`src/rtl/dc_ipu_filter_window.sv`:
```
// -----------------------------------------------------------------------------
// dc_ipu_filter_window
//
// Upstream feeder of the bicubic filter core. A 4x4 texel window is built from
// a stream of 4-texel columns. Each weight transaction first shifts in the
// requested number of columns, then emits one {weights_matrix, texel_matrix}
// beat. Advance 0 re-uses the window (upscale). Advance 2..3 skips columns
// (downscale).
//
// Ports
//   clk            rising-edge clock
//   clr            synchronous active-high reset
//   col_valid/col_ready/col_texels/col_sol
//                  column stream; col_texels[r] is window row r, and col_sol
//                  marks the first column of a source line
//   w_valid/w_ready/w_weights/w_advance
//                  weight stream; w_advance is the number of columns to shift
//                  in before the beat is emitted
//   out_valid/out_ready
//                  output beat handshake with the filter core
//   weights_matrix registered weights, [row][col]
//   texel_matrix   registered window, [row][col], col 3 newest
// -----------------------------------------------------------------------------
module dc_ipu_filter_window #(
   parameter int WEIGHT_WIDTH = 10,
   parameter int COLOR_WIDTH  = 8,
   parameter int ADV_WIDTH    = 2
) (
   input  logic                                   clk,
   input  logic                                   clr,
   input  logic                                   col_valid,
   output logic                                   col_ready,
   input  logic [0:3][COLOR_WIDTH-1:0]            col_texels,
   input  logic                                   col_sol,
   input  logic                                   w_valid,
   output logic                                   w_ready,
   input  logic [0:3][0:3][WEIGHT_WIDTH-1:0]      w_weights,
   input  logic [ADV_WIDTH-1:0]                   w_advance,
   output logic                                   out_valid,
   input  logic                                   out_ready,
   output logic [0:3][0:3][WEIGHT_WIDTH-1:0]      weights_matrix,
   output logic [0:3][0:3][COLOR_WIDTH-1:0]       texel_matrix
);

   typedef enum logic [1:0] {
      S_IDLE  = 2'd0,
      S_SHIFT = 2'd1,
      S_EMIT  = 2'd2
   } state_t;

   state_t                                state_q, state_d;
   logic                                  primed_q, primed_d;
   logic [ADV_WIDTH-1:0]                  remaining_q, remaining_d;
   logic [0:3][0:3][COLOR_WIDTH-1:0]      win_q, win_d;
   logic [0:3][0:3][WEIGHT_WIDTH-1:0]     held_w_q, held_w_d;
   logic [0:3][0:3][WEIGHT_WIDTH-1:0]     wm_q, wm_d;
   logic [0:3][0:3][COLOR_WIDTH-1:0]      tm_q, tm_d;
   logic                                  out_valid_q, out_valid_d;

   logic                                  w_fire;
   logic                                  col_fire;
   logic                                  load;
   logic [ADV_WIDTH-1:0]                  adv_eff;

   // Readies depend on state only; forcing them low during clr makes sure no
   // handshake is reported in a cycle whose effects are discarded anyway.
   assign w_ready   = (state_q == S_IDLE)  && !clr;
   assign col_ready = (state_q == S_SHIFT) && !clr;

   assign w_fire   = w_valid   && w_ready;
   assign col_fire = col_valid && col_ready;

   // The output register may be (re)loaded when empty or when its current
   // beat is being taken this very cycle, which gives back-to-back beats.
   assign load = (state_q == S_EMIT) && (!out_valid_q || out_ready);

   // An unprimed window holds no real texels, so at least one column is
   // consumed before the first beat even when advance is 0.
   assign adv_eff = (primed_q || (w_advance != '0)) ? w_advance
                                                    : ADV_WIDTH'(1);

   // NOTE: every signal driven here gets a default first, so no path through
   // the block leaves it unassigned and no latch is inferred.
   always_comb begin
      state_d     = state_q;
      primed_d    = primed_q;
      remaining_d = remaining_q;
      win_d       = win_q;
      held_w_d    = held_w_q;
      wm_d        = wm_q;
      tm_d        = tm_q;
      out_valid_d = out_valid_q;

      if (out_ready) begin
         out_valid_d = 1'b0;
      end

      unique case (state_q)
         S_IDLE: begin
            if (w_fire) begin
               held_w_d    = w_weights;
               remaining_d = adv_eff;
               state_d     = (adv_eff == '0) ? S_EMIT : S_SHIFT;
            end
         end

         S_SHIFT: begin
            if (col_fire) begin
               for (int r = 0; r < 4; r++) begin
                  if (col_sol) begin
                     // Start of a source line: replicate the edge column so
                     // the filter sees a clamped border.
                     for (int c = 0; c < 4; c++) begin
                        win_d[r][c] = col_texels[r];
                     end
                  end else begin
                     for (int c = 0; c < 3; c++) begin
                        win_d[r][c] = win_q[r][c+1];
                     end
                     win_d[r][3] = col_texels[r];
                  end
               end
               primed_d    = 1'b1;
               remaining_d = remaining_q - ADV_WIDTH'(1);
               if (remaining_q == ADV_WIDTH'(1)) begin
                  state_d = S_EMIT;
               end
            end
         end

         S_EMIT: begin
            if (load) begin
               tm_d        = win_q;
               wm_d        = held_w_q;
               out_valid_d = 1'b1;
               state_d     = S_IDLE;
            end
         end

         default: begin
            state_d = S_IDLE;
         end
      endcase
   end

   // NOTE: state is updated with non-blocking assignments so every flop
   // samples its _d value from before the edge, independent of statement order.
   always_ff @(posedge clk) begin
      if (clr) begin
         state_q     <= S_IDLE;
         primed_q    <= 1'b0;
         remaining_q <= '0;
         win_q       <= '0;
         held_w_q    <= '0;
         wm_q        <= '0;
         tm_q        <= '0;
         out_valid_q <= 1'b0;
      end else begin
         state_q     <= state_d;
         primed_q    <= primed_d;
         remaining_q <= remaining_d;
         win_q       <= win_d;
         held_w_q    <= held_w_d;
         wm_q        <= wm_d;
         tm_q        <= tm_d;
         out_valid_q <= out_valid_d;
      end
   end

   assign out_valid      = out_valid_q;
   assign weights_matrix = wm_q;
   assign texel_matrix   = tm_q;

endmodule

```
`config.mk`:
```
export PLATFORM = ihp-sg13g2
export DESIGN_NAME = dc_ipu_filter_window
export DESIGN_NICKNAME = d
export VERILOG_FILES = /design/src/rtl/dc_ipu_filter_window.sv
export SDC_FILE = /design/constraint.sdc
export NUM_CORES = 1
export LEC_CHECK = 0
export BUFFER_PORTS_ARGS = -buffer_cell sg13g2_buf_2
export CELL_PAD_IN_SITES_DETAIL_PLACEMENT = 1
export CELL_PAD_IN_SITES_GLOBAL_PLACEMENT = 2
export CORE_MARGIN = 20
export CORE_UTILIZATION = 40
export DETAILED_ROUTE_END_ITERATION = 7
export PLACE_DENSITY = 0.89
export SETUP_SLACK_MARGIN = 0.2
export SLEW_MARGIN = 25
export SYNTH_ARGS = -nofsm -noshare
export SYNTH_HDL_FRONTEND = slang
export SYNTH_SLANG_ARGS = --single-unit
```
`constraint.sdc`:
```
create_clock -name clk -period 1.8 [get_ports clk]
set_input_delay 0.54 -clock clk [delete_from_list [all_inputs] [get_ports clk]]
set_output_delay 0.54 -clock clk [all_outputs]
set_load 0.01 [all_outputs]
```
==> impl_metrics.py, run 1 <==
metrics = {
    "global_routing": {
        "track_usage_pct": 9.660,
        "grt_pass1_wl_um": 172900,
        "grt_overflow": 0,
        "antenna_found_initial": 0,
        "grt_pass1_vias": 23258,
        "grt_max_degree": 17,
    },
    "critical_path": {
        "arrival_ns": 0.98,
        "cp.required_ns": 1.26,
        "r2r_end": "win_q[92]$_SDFFE_PP0P_",
        "cp_max_fo": 8,
        "r2r_start": "state_q[1]$_SDFFE_PP0P_",
        "criticalPathCategory": "input pin to primary output",
        "cp-end-kind": "primary output",
        "r2r_cells": 10,
        "regToRegSetupSlack_ns": 0.37,
        "start_kind": "input pin",
    },
    "power": {
        "vdd_drop_max_mv": 22.28,
        "internal-power_mw": 26.53,
        "power_density_nw_per_um2": 513.2,
        "seqPwrFrac_pct": 57.8,
        "comb_power_share_pct": 4.8,
        "power.switching_mw": 5.106,
        "switching_share_pct": 16.14,
        "leakagePower_nw": 3724,
        "pwr-share-clk_pct": 37.4,
    },
    "timing": {
        "drv_fanout": 1,
        "finalHoldViolations": 0,
        "fin_crit_ns": 1.522,
        "setup-violations-final": 0,
        "setup-tns-final_ns": 0,
        "worst_slew_pin_slew_ns": 0.2708,
        "fin_skew_ns": 0.01511,
        "slew_headroom_pct": 89.20,
        "slew_viol_final": 0,
        "min_period_over_period_pct": 84.56,
        "rsz0062_at_grt": "no",
        "hold_ws_ns": 0.2851,
        "timing.fmax_mhz": 657.0,
    },
    "detailed_routing": {
        "ant_nets": 0,
        "routedWlPerCell_um": 28.16,
        "num_vias": 21146,
        "first_iter_violations": 785,
        "wl_metal4_um": 789,
        "drt_pass1_iterations": 6,
        "routed_wl_um": 115300,
        "viasPerCell": 5.165,
        "drcViolationCount": 0,
        "dr_wl_metal3_um": 51010,
        "wl_metal2_um": 63490,
    },
    "clock_network": {
        "root_buffer": "buf_16",
        "cts_buffer_depth": 3,
        "cts_tree": "built",
        "path_clk_slew_ns": 0.02,
        "cts_inserted_buffers": 90,
        "clock_latency_ns": 0.35,
        "htreeDepth": 4,
        "ctsHoldBuffers": 0,
        "cts.sinks": 582,
    },
    "min_path": {
        "min_path_type": "flip-flop to flip-flop",
        "min_from": "held_w_q[132]$_SDFFE_PP0P_",
        "hold_path_end": "weights_matrix[132]$_SDFFE_PP0P_",
        "hold_depth": 2,
    },
    "die": {
        "chipHeight_um": 390.9,
        "die_area_um2": 152800,
        "fp.dieW_um": 390.9,
        "start_util_pct": 40.41,
        "core_um2": 121900,
        "taps": 0,
        "rows": 92,
        "io_pins": 491,
    },
    "placed_design": {
        "gp_congestion": 0.5963,
        "io_buffer_count": 490,
        "post-dp-hpwl_um": 92460,
    },
    "yosys": {
        "synth.distinct_cells": 26,
        "syn_inst": 2757,
        "yosys_register_bits": 582,
        "synth.avg_cell_area_um2": 17.86,
        "syn_area_um2": 49250,
        "ys.warnings.count": 1,
        "yosysSeqAreaShare_pct": 57.90,
    },
    "final_layout": {
        "fillers": 8324,
        "layout-drive-gt1-share_pct": 20.42,
        "n_antenna_cell": 0,
        "nNetsFinal": 4288,
        "layout_common_cells": "nand2_1, tiehi, dfrbpq_1",
        "layout_commonest_cell": "nand2_1",
        "area_delta_synth_final_pct": 25.17,
    },
    "outcome": {
        "status": "complete, but fails checks",
        "violations": "fanout limit",
    },
    "flow_run": {
        "max_cap_viol_count": 0,
    },
}
-- state kept, by name (all words and copies together), names as in the netlist --
| signal | flops |
|---|---|
| remaining_q | 2 |
| out_valid | 1 |
| primed_q | 1 |
| win_q | 128 |
| state_q | 2 |
| texel_matrix | 128 |
| held_w_q | 160 |
| weights_matrix | 160 |
-- cells in the mapped netlist --
library cell | instances | area [um^2]
a21oi_1 | 293 | 2658
mux2_1 | 2 | 36.29
and2_1 | 3 | 27.22
buf_2 | 24 | 217.7
nor3_2 | 42 | 685.8
a22oi_1 | 1 | 10.85
buf_4 | 20 | 290.3
buf_1 | 59 | 428.2
buf_16 | 32 | 1452
nor2b_2 | 1 | 12.70
nor2_1 | 102 | 740.3
nand2b_1 | 169 | 1533
nor2b_1 | 4 | 36.29
o21ai_1 | 262 | 2377
buf_8 | 80 | 1887
tiehi | 1 | 7.258
and2_2 | 1 | 10.89
nor3_1 | 86 | 780.2
nand2_1 | 771 | 5596
inv_1 | 97 | 528.0
dfrbpq_1 | 582 | 28510
nand3b_1 | 1 | 12.70
nor2_2 | 88 | 958.0
or2_1 | 1 | 9.072
a21o_1 | 34 | 431.8
nand3_1 | 1 | 9.072
-- power by group through the flow --
stage | sequential (mW) | clock, mW | combinational (mW)
floorplan | 18.4 | 0 | 1.14
global placement | 18.4 | 0 | 1.46
detailed placement | 18.4 | 0 | 1.49
CTS | 18.3 | 12.0 | 1.51
global route | 18.3 | 12.5 | 1.71
finish | 18.3 | 11.8 | 1.52
-- metal layers --
layer	global-route usage, %	vias to the layer above	share of wire [%]
Metal2	23.76	9547	55
Metal4	0.02183	0	0.68
Metal1	-	11464	-
Metal3	15.63	135	44
Metal5	0	-	0
-- logic make-up (layout without fill, tap and decap cells) --
family,count (synthesis),count (layout),share of synthesized area (%)
compound gates,590,590,11.12
buf+inv,312,1068,9.752
flops,582,582,57.90
mux,2,2,0.07369
other cells,1,582,0.01474
simple gates,1270,1270,21.14
-- what timing repair did --
action                     4_1_cts  5_1_grt
gates cloned                     0        0
setup endpoints to repair        1       23
gates resized for setup          1        2
setup buffers                    1        3
pin swaps                        0        2
-- stage by stage --
stage / worst slack (ns) / total power [mW] / cell area [um^2] / cells / utilization, %
after floorplan: 0.2589 / 19.49 / 53460 / 3338 / -
after CTS: 0.2124 / 31.78 / 61600 / 4091 / 50.55
after global routing: 0.1956 / 32.48 / 61640 / 4094 / 50.59
after detailed placement: 0.05414 / 19.91 / 57180 / 3992 / 46.93
after global placement: 0.1088 / 19.87 / 57180 / 3992 / 46.93
final: 0.2779 / 31.64 / 61640 / 4094 / 50.59
-- layout make-up --
class / count / area, um^2 / area share (%)
clock inverters: 1 / 7.258 / 0.01177
flip-flops and latches: 582 / 28520 / 46.26
tie cells: 582 / 4224 / 6.852
repair buffers: 873 / 8041 / 13.04
multi-input cells: 1862 / 15930 / 25.84
inverters: 97 / 528.0 / 0.8565
clock buffers: 97 / 4400 / 7.138
-- critical path, stage by stage --
cell and delay (ns):
buf_2 0.12, nor3_2 0.12, buf_1 0.11, buf_2 0.09
-- how the worst max path moves through the flow --
stage / startpoint / to / slack, ns / cells after the start
2_1_floorplan: clr / col_ready / 0.26 / 5
3_3_place_gp: clr / win_q[60]$_SDFFE_PP0P_ / 0.11 / 7
3_5_place_dp: clr / win_q[60]$_SDFFE_PP0P_ / 0.05 / 7
4_1_cts: state_q[1]$_SDFFE_PP0P_ / col_ready / 0.21 / 3
5_1_grt: state_q[1]$_SDFFE_PP0P_ / col_ready / 0.20 / 3
6_report: clr / w_ready / 0.28 / 4
No activity file was read; power rests on OpenSTA's default activity.
==> run 2: changes to the inputs <==
--- a/config.mk
+++ b/config.mk
@@ -5,13 +5,14 @@
 export SDC_FILE = /design/constraint.sdc
 export NUM_CORES = 1
 export LEC_CHECK = 0
+export ABC_AREA = 1
 export BUFFER_PORTS_ARGS = -buffer_cell sg13g2_buf_2
 export CELL_PAD_IN_SITES_DETAIL_PLACEMENT = 1
 export CELL_PAD_IN_SITES_GLOBAL_PLACEMENT = 2
 export CORE_MARGIN = 20
-export CORE_UTILIZATION = 40
+export CORE_UTILIZATION = 34
 export DETAILED_ROUTE_END_ITERATION = 7
-export PLACE_DENSITY = 0.89
+export PLACE_DENSITY = 0.82
 export SETUP_SLACK_MARGIN = 0.2
 export SLEW_MARGIN = 25
 export SYNTH_ARGS = -nofsm -noshare
==> constraint.sdc (replaced) <==
create_clock -name clk -period 1.4 [get_ports clk]
set_input_delay 0.42 -clock clk [delete_from_list [all_inputs] [get_ports clk]]
set_output_delay 0.42 -clock clk [all_outputs]
set_load 0.01 [all_outputs]
==> impl_metrics.py, run 2 <==
metrics = {
    "critical_path": {
        "cp-end-kind": "primary output",
        "cp_max_fo": 4,
        "cp.required_ns": 0.98,
        "arrival_ns": 0.87,
        "regToRegSetupSlack_ns": 0.11,
        "start_kind": "flip-flop",
        "r2r_cells": 12,
        "criticalPathCategory": "flip-flop to primary output",
        "r2r_start": "state_q[1]$_SDFFE_PP0P_",
        "r2r_end": "win_q[47]$_SDFFE_PP0P_",
    },
    "yosys": {
        "ys.warnings.count": 1,
        "synth.distinct_cells": 24,
        "synth.avg_cell_area_um2": 17.52,
        "ys.flop_type": "dfrbpq_1",
        "yosysMostFrequentCell": "dfrbpq_1",
        "yosysTopAreaCell": "dfrbpq_1",
        "ys_top_cells_by_area": "dfrbpq_1, o21ai_1, a21oi_1",
        "netlist_top_cells_count": "dfrbpq_1, o21ai_1, inv_1",
        "synth_top_area_share_pct": 61.49,
        "syn_inst": 2647,
        "syn_area_um2": 46370,
        "yosysSeqAreaShare_pct": 61.49,
        "yosys_register_bits": 582,
    },
    "die": {
        "chipHeight_um": 409.3,
        "core_um2": 133900,
        "die_area_um2": 167500,
        "start_util_pct": 34.62,
        "io_pins": 491,
        "taps": 0,
        "rows": 96,
        "fp.dieW_um": 409.3,
    },
    "placed_design": {
        "preCtsSetupSlack_ns": -0.1313,
        "placed_area_um2": 57070,
        "gp_congestion": 0.5608,
        "post-dp-hpwl_um": 89130,
        "io_buffer_count": 490,
        "dp_cells": 3919,
    },
    "outcome": {
        "violations": "fanout limit",
        "status": "complete, but fails checks",
    },
    "timing": {
        "min_period_over_period_pct": 92.42,
        "setup-violations-final": 0,
        "drv_fanout": 1,
        "hold_ws_ns": 0.2554,
        "rsz0062_at_grt": "yes",
        "slew_headroom_pct": 92.35,
        "fin_skew_ns": 0.02444,
        "worst_slack_ns": 0.1061,
        "slew_viol_final": 0,
        "worst_slew_pin_slew_ns": 0.1919,
        "fin_crit_ns": 1.294,
        "finalHoldViolations": 0,
        "timing.fmax_mhz": 772.9,
        "setup-tns-final_ns": 0,
    },
    "global_routing": {
        "grt_max_degree": 17,
        "grt_pass1_wl_um": 163300,
        "grt_overflow": 0,
        "grt_pass1_vias": 22798,
        "antenna_found_initial": 0,
        "track_usage_pct": 8.393,
    },
    "power": {
        "vdd_drop_max_mv": 23.31,
        "leakagePower_nw": 4458,
        "power_density_nw_per_um2": 760.4,
        "total_power_mw": 48.47,
    },
    "min_path": {
        "hold_depth": 3,
        "min_path_type": "input pin to flip-flop",
        "min_from": "col_texels[17]",
        "hold_path_end": "win_q[65]$_SDFFE_PP0P_",
    },
    "final_layout": {
        "final_util_pct": 47.58,
        "nNetsFinal": 4266,
        "final_cells": 4072,
        "fin_area_um2": 63730,
        "layout_commonest_cell": "tiehi",
        "layout_common_cells": "tiehi, o21ai_1, buf_2",
        "layout-drive-gt1-share_pct": 22.94,
        "n_antenna_cell": 0,
        "area_delta_synth_final_pct": 37.44,
    },
    "detailed_routing": {
        "ant_nets": 0,
        "drt_pass1_iterations": 5,
        "viasPerCell": 5.129,
        "drcViolationCount": 0,
        "routed_wl_um": 111600,
        "first_iter_violations": 749,
        "routedWlPerCell_um": 27.42,
        "num_vias": 20887,
    },
    "clock_network": {
        "clock_latency_ns": 0.35,
        "cts_buffer_depth": 3,
        "cts.sinks": 582,
        "root_buffer": "buf_16",
        "path_clk_slew_ns": 0.03,
        "cts_tree": "built",
        "htreeDepth": 4,
        "cts_inserted_buffers": 90,
    },
    "flow_run": {
        "max_cap_viol_count": 0,
    },
}
## run 2: cell count changes in the layout (fill, tap and decap cells not counted), sizes merged, moves of 33 or more
cell,change
nand2,-719
nand2b,-168
o21ai,+314
nor2,-173
nor3,-127
buf,+85
inv,+427
nand3,+194
a21oi,+187
a21o,-33
## run 2: logic make-up after synthesis
group	after synthesis	synth area share [%]
buffers and inverters	736	12.27
AOI/OAI and AO/OA	1060	21.23
and+or+nand+nor	268	4.997
DFF	582	61.49
other	1	0.01565
## run 2: per-layer routing
metal | global-route usage [%] | share of wire (%) | up-vias | wire length, um
Metal1 | - | - | 11453 | -
Metal2 | 20.33 | 55 | 9292 | 60980
Metal3 | 13.77 | 44 | 142 | 49540
Metal4 | 0.08503 | 1.0 | 0 | 1118
Metal5 | 0 | 0 | - | 0
## run 2: final cells by class
cell class                 instances  area [um^2]
clock inverter                     1        7.258
timing repair buffer             958        11430
multi-input combinational       1328        12170
tie                              582         4224
sequential                       582        28620
inverter                         524         2881
clock buffer                      97         4400
fill                            9067        70210
## run 2: critical path, cell delays in order (launching register included)
cell      delay [ns]
dfrbpq_2        0.21
buf_8           0.09
inv_8           0.02
nand2_2         0.06
nor2_2          0.08
buf_8           0.09
## run 2: worst max path at each step
stage,from,endpoint,cells past startpoint
global placement,out_ready,weights_matrix[40]$_SDFFE_PP0P_,10
CTS,state_q[1]$_SDFFE_PP0P_,w_ready,3
detailed placement,out_ready,weights_matrix[106]$_SDFFE_PP0P_,10
global route,state_q[1]$_SDFFE_PP0P_,col_ready,5
finish,state_q[1]$_SDFFE_PP0P_,col_ready,5
floorplan,clr,win_q[10]$_SDFFE_PP0P_,10
## run 2: report_power, final
part	internal (mW)	switching (mW)
Clock	10.1	5.11
Sequential	26.0	1.04
Combinational	2.96	3.27
## run 2: repair_timing
item,in CTS,in global routing
endpoints found under the setup margin,308,215
pin swaps,5,24
hold buffers,0,0
setup buffers,9,46
gates resized for setup,64,157
==> run 3: changes to the inputs <==
--- a/config.mk
+++ b/config.mk
@@ -10,9 +10,10 @@
 export CELL_PAD_IN_SITES_DETAIL_PLACEMENT = 1
 export CELL_PAD_IN_SITES_GLOBAL_PLACEMENT = 2
 export CORE_MARGIN = 20
-export CORE_UTILIZATION = 34
+export CORE_UTILIZATION = 40
 export DETAILED_ROUTE_END_ITERATION = 7
-export PLACE_DENSITY = 0.82
+export PLACE_DENSITY = 0.91
+export RECOVER_POWER = 25
 export SETUP_SLACK_MARGIN = 0.2
 export SLEW_MARGIN = 25
 export SYNTH_ARGS = -nofsm -noshare
==> constraint.sdc (replaced) <==
create_clock -name clk -period 1.6 [get_ports clk]
set_input_delay 0.48 -clock clk [delete_from_list [all_inputs] [get_ports clk]]
set_output_delay 0.48 -clock clk [all_outputs]
set_load 0.01 [all_outputs]
==> impl_metrics.py, run 3 (same netlist as run 2, synthesis figures left out) <==
metrics = {
    "outcome": {
        "status": "complete, but fails checks",
        "violations": "fanout limit",
    },
    "global_routing": {
        "track_usage_pct": 9.541,
        "grt_overflow": 0,
        "grt_max_degree": 17,
        "grt_pass1_wl_um": 161500,
        "antenna_found_initial": 0,
        "grt_pass1_vias": 22489,
    },
    "die": {
        "rows": 89,
        "chipHeight_um": 380.5,
        "fp.dieW_um": 380.5,
        "io_pins": 491,
        "taps": 0,
        "die_area_um2": 144800,
        "start_util_pct": 40.50,
        "core_um2": 114500,
    },
    "min_path": {
        "hold_depth": 2,
        "min_path_type": "flip-flop to flip-flop",
    },
    "final_layout": {
        "layout_commonest_cell": "tiehi",
        "nNetsFinal": 4194,
        "layout_common_cells": "tiehi, dfrbpq_1, o21ai_1",
        "final_util_pct": 53.03,
        "n_antenna_cell": 0,
        "area_delta_synth_final_pct": 30.94,
        "layout-drive-gt1-share_pct": 15.73,
    },
    "timing": {
        "slew_viol_final": 0,
        "worst_slew_pin_slew_ns": 0.1857,
        "drv_fanout": 1,
        "min_period_over_period_pct": 90.69,
        "rsz0062_at_grt": "yes",
        "finalHoldViolations": 0,
        "slew_headroom_pct": 92.59,
        "setup-violations-final": 0,
        "worst_slack_ns": 0.1490,
        "fin_skew_ns": 0.006986,
        "timing.fmax_mhz": 689.2,
        "setup-tns-final_ns": 0,
        "fin_crit_ns": 1.451,
    },
    "detailed_routing": {
        "wl_metal4_um": 1643,
        "drcViolationCount": 0,
        "ant_nets": 0,
        "routedWlPerCell_um": 27.10,
        "dr_wl_metal3_um": 47760,
        "routed_wl_um": 108400,
        "num_vias": 20786,
        "drt_pass1_iterations": 5,
        "top_layer_used": "Metal5",
        "wl_metal2_um": 59010,
        "viasPerCell": 5.197,
        "first_iter_violations": 861,
    },
    "clock_network": {
        "cts_inserted_buffers": 90,
        "clock_latency_ns": 0.34,
        "cts_buffer_depth": 3,
        "path_clk_slew_ns": 0.02,
        "cts.sinks": 582,
        "root_buffer": "buf_16",
        "ctsHoldBuffers": 0,
        "htreeDepth": 4,
        "cts_tree": "built",
    },
    "placed_design": {
        "preCtsSetupSlack_ns": -0.2576,
        "post-dp-hpwl_um": 86500,
        "io_buffer_count": 490,
        "gp_congestion": 0.5967,
    },
    "critical_path": {
        "start_kind": "flip-flop",
        "r2r_cells": 10,
        "worst-path-buf-inv": 6,
        "slowest_delay_ns": 0.26,
        "cp_max_fo": 8,
        "arrival_ns": 1.65,
        "criticalPathCategory": "flip-flop to flip-flop",
        "worst-path-stages": 10,
        "path_cells": "nor3_2 -> buf_8 -> buf_1 -> buf_1 -> nand2_1 -> buf_4 -> buf_1 -> buf_1 -> nand3_1 -> o21ai_1",
        "cp.required_ns": 1.79,
        "crit_family": "buffers and inverters",
        "cp-end-kind": "flip-flop",
        "cpMaxStageDelayCell": "dfrbpq_1",
        "crit_top_cell": "buf_1",
    },
    "power": {
        "power_density_nw_per_um2": 684.7,
        "vdd_drop_max_mv": 28.39,
        "leakagePower_nw": 3334,
    },
    "flow_run": {
        "max_cap_viol_count": 0,
    },
}
[run 3: changes by cell type in the layout (fill, tap and decap cells not counted), sizes merged]
cell | previous run | this run
buf | 1055 | 983
[run 3: final cells by class]
cell class / count / area [um^2]
clock buffer: 97 / 4400
clock inverter: 1 / 7.258
fill: 7765 / 53770
timing repair buffer: 886 / 8517
multi-input combinational: 1328 / 12180
inverter: 524 / 2874
tie: 582 / 4224
sequential: 582 / 28510
[run 3: worst reg2reg max path: stages, from the launching register on]
cell,delay [ns]
dfrbpq_1,0.26
nor3_2,0.07
buf_8,0.08
buf_1,0.07
buf_1,0.07
nand2_1,0.07
buf_4,0.15
buf_1,0.20
buf_1,0.16
nand3_1,0.11
o21ai_1,0.07
[run 3: path summary, 6_finish.rpt]
| kind | start | to | slack [ns] |
|---|---|---|---|
| max | state_q[1]$_SDFFE_PP0P_ | held_w_q[116]$_SDFFE_PP0P_ | 0.15 |
| min | weights_matrix[138]$_SDFFE_PP0P_ | weights_matrix[138]$_SDFFE_PP0P_ | 0.28 |
| max reg2reg | state_q[1]$_SDFFE_PP0P_ | held_w_q[116]$_SDFFE_PP0P_ | 0.15 |
| min reg2reg | weights_matrix[138]$_SDFFE_PP0P_ | weights_matrix[138]$_SDFFE_PP0P_ | 0.28 |
[run 3: layer usage]
metal,up-vias,GRT usage (%)
Metal5,-,0
Metal1,11294,-
Metal2,9305,23.35
Metal3,185,15.44
Metal4,2,0.1279
[run 3: timing repair]
| item | in CTS | in global routing |
|---|---|---|
| resized for setup | 8 | 56 |
| endpoints found under the hold margin | 0 | 0 |
| pin swaps | 3 | 14 |
| setup buffers | 8 | 4 |
| setup endpoints to repair | 93 | 252 |
[run 3: power breakdown]
| group | switching, mW | internal [mW] |
|---|---|---|
| sequential | 0.881 | 22.7 |
| clock | 4.42 | 8.80 |
| combinational | 2.79 | 1.94 |
| total | 8.09 | 33.5 |
[run 3: stage by stage]
stage | hold slack (ns) | instances | power (mW) | area, um^2
after CTS | 0.2363 | 3996 | 41.85 | 60850
after detailed placement | 0.2774 | 3890 | 28.52 | 56320
after global placement | 0.2737 | 3885 | 28.33 | 56280
after global routing | 0.2377 | 4000 | 43.00 | 60720
after floorplan | 0.2735 | 3228 | 26.25 | 50590
final | 0.2804 | 4000 | 41.57 | 60720
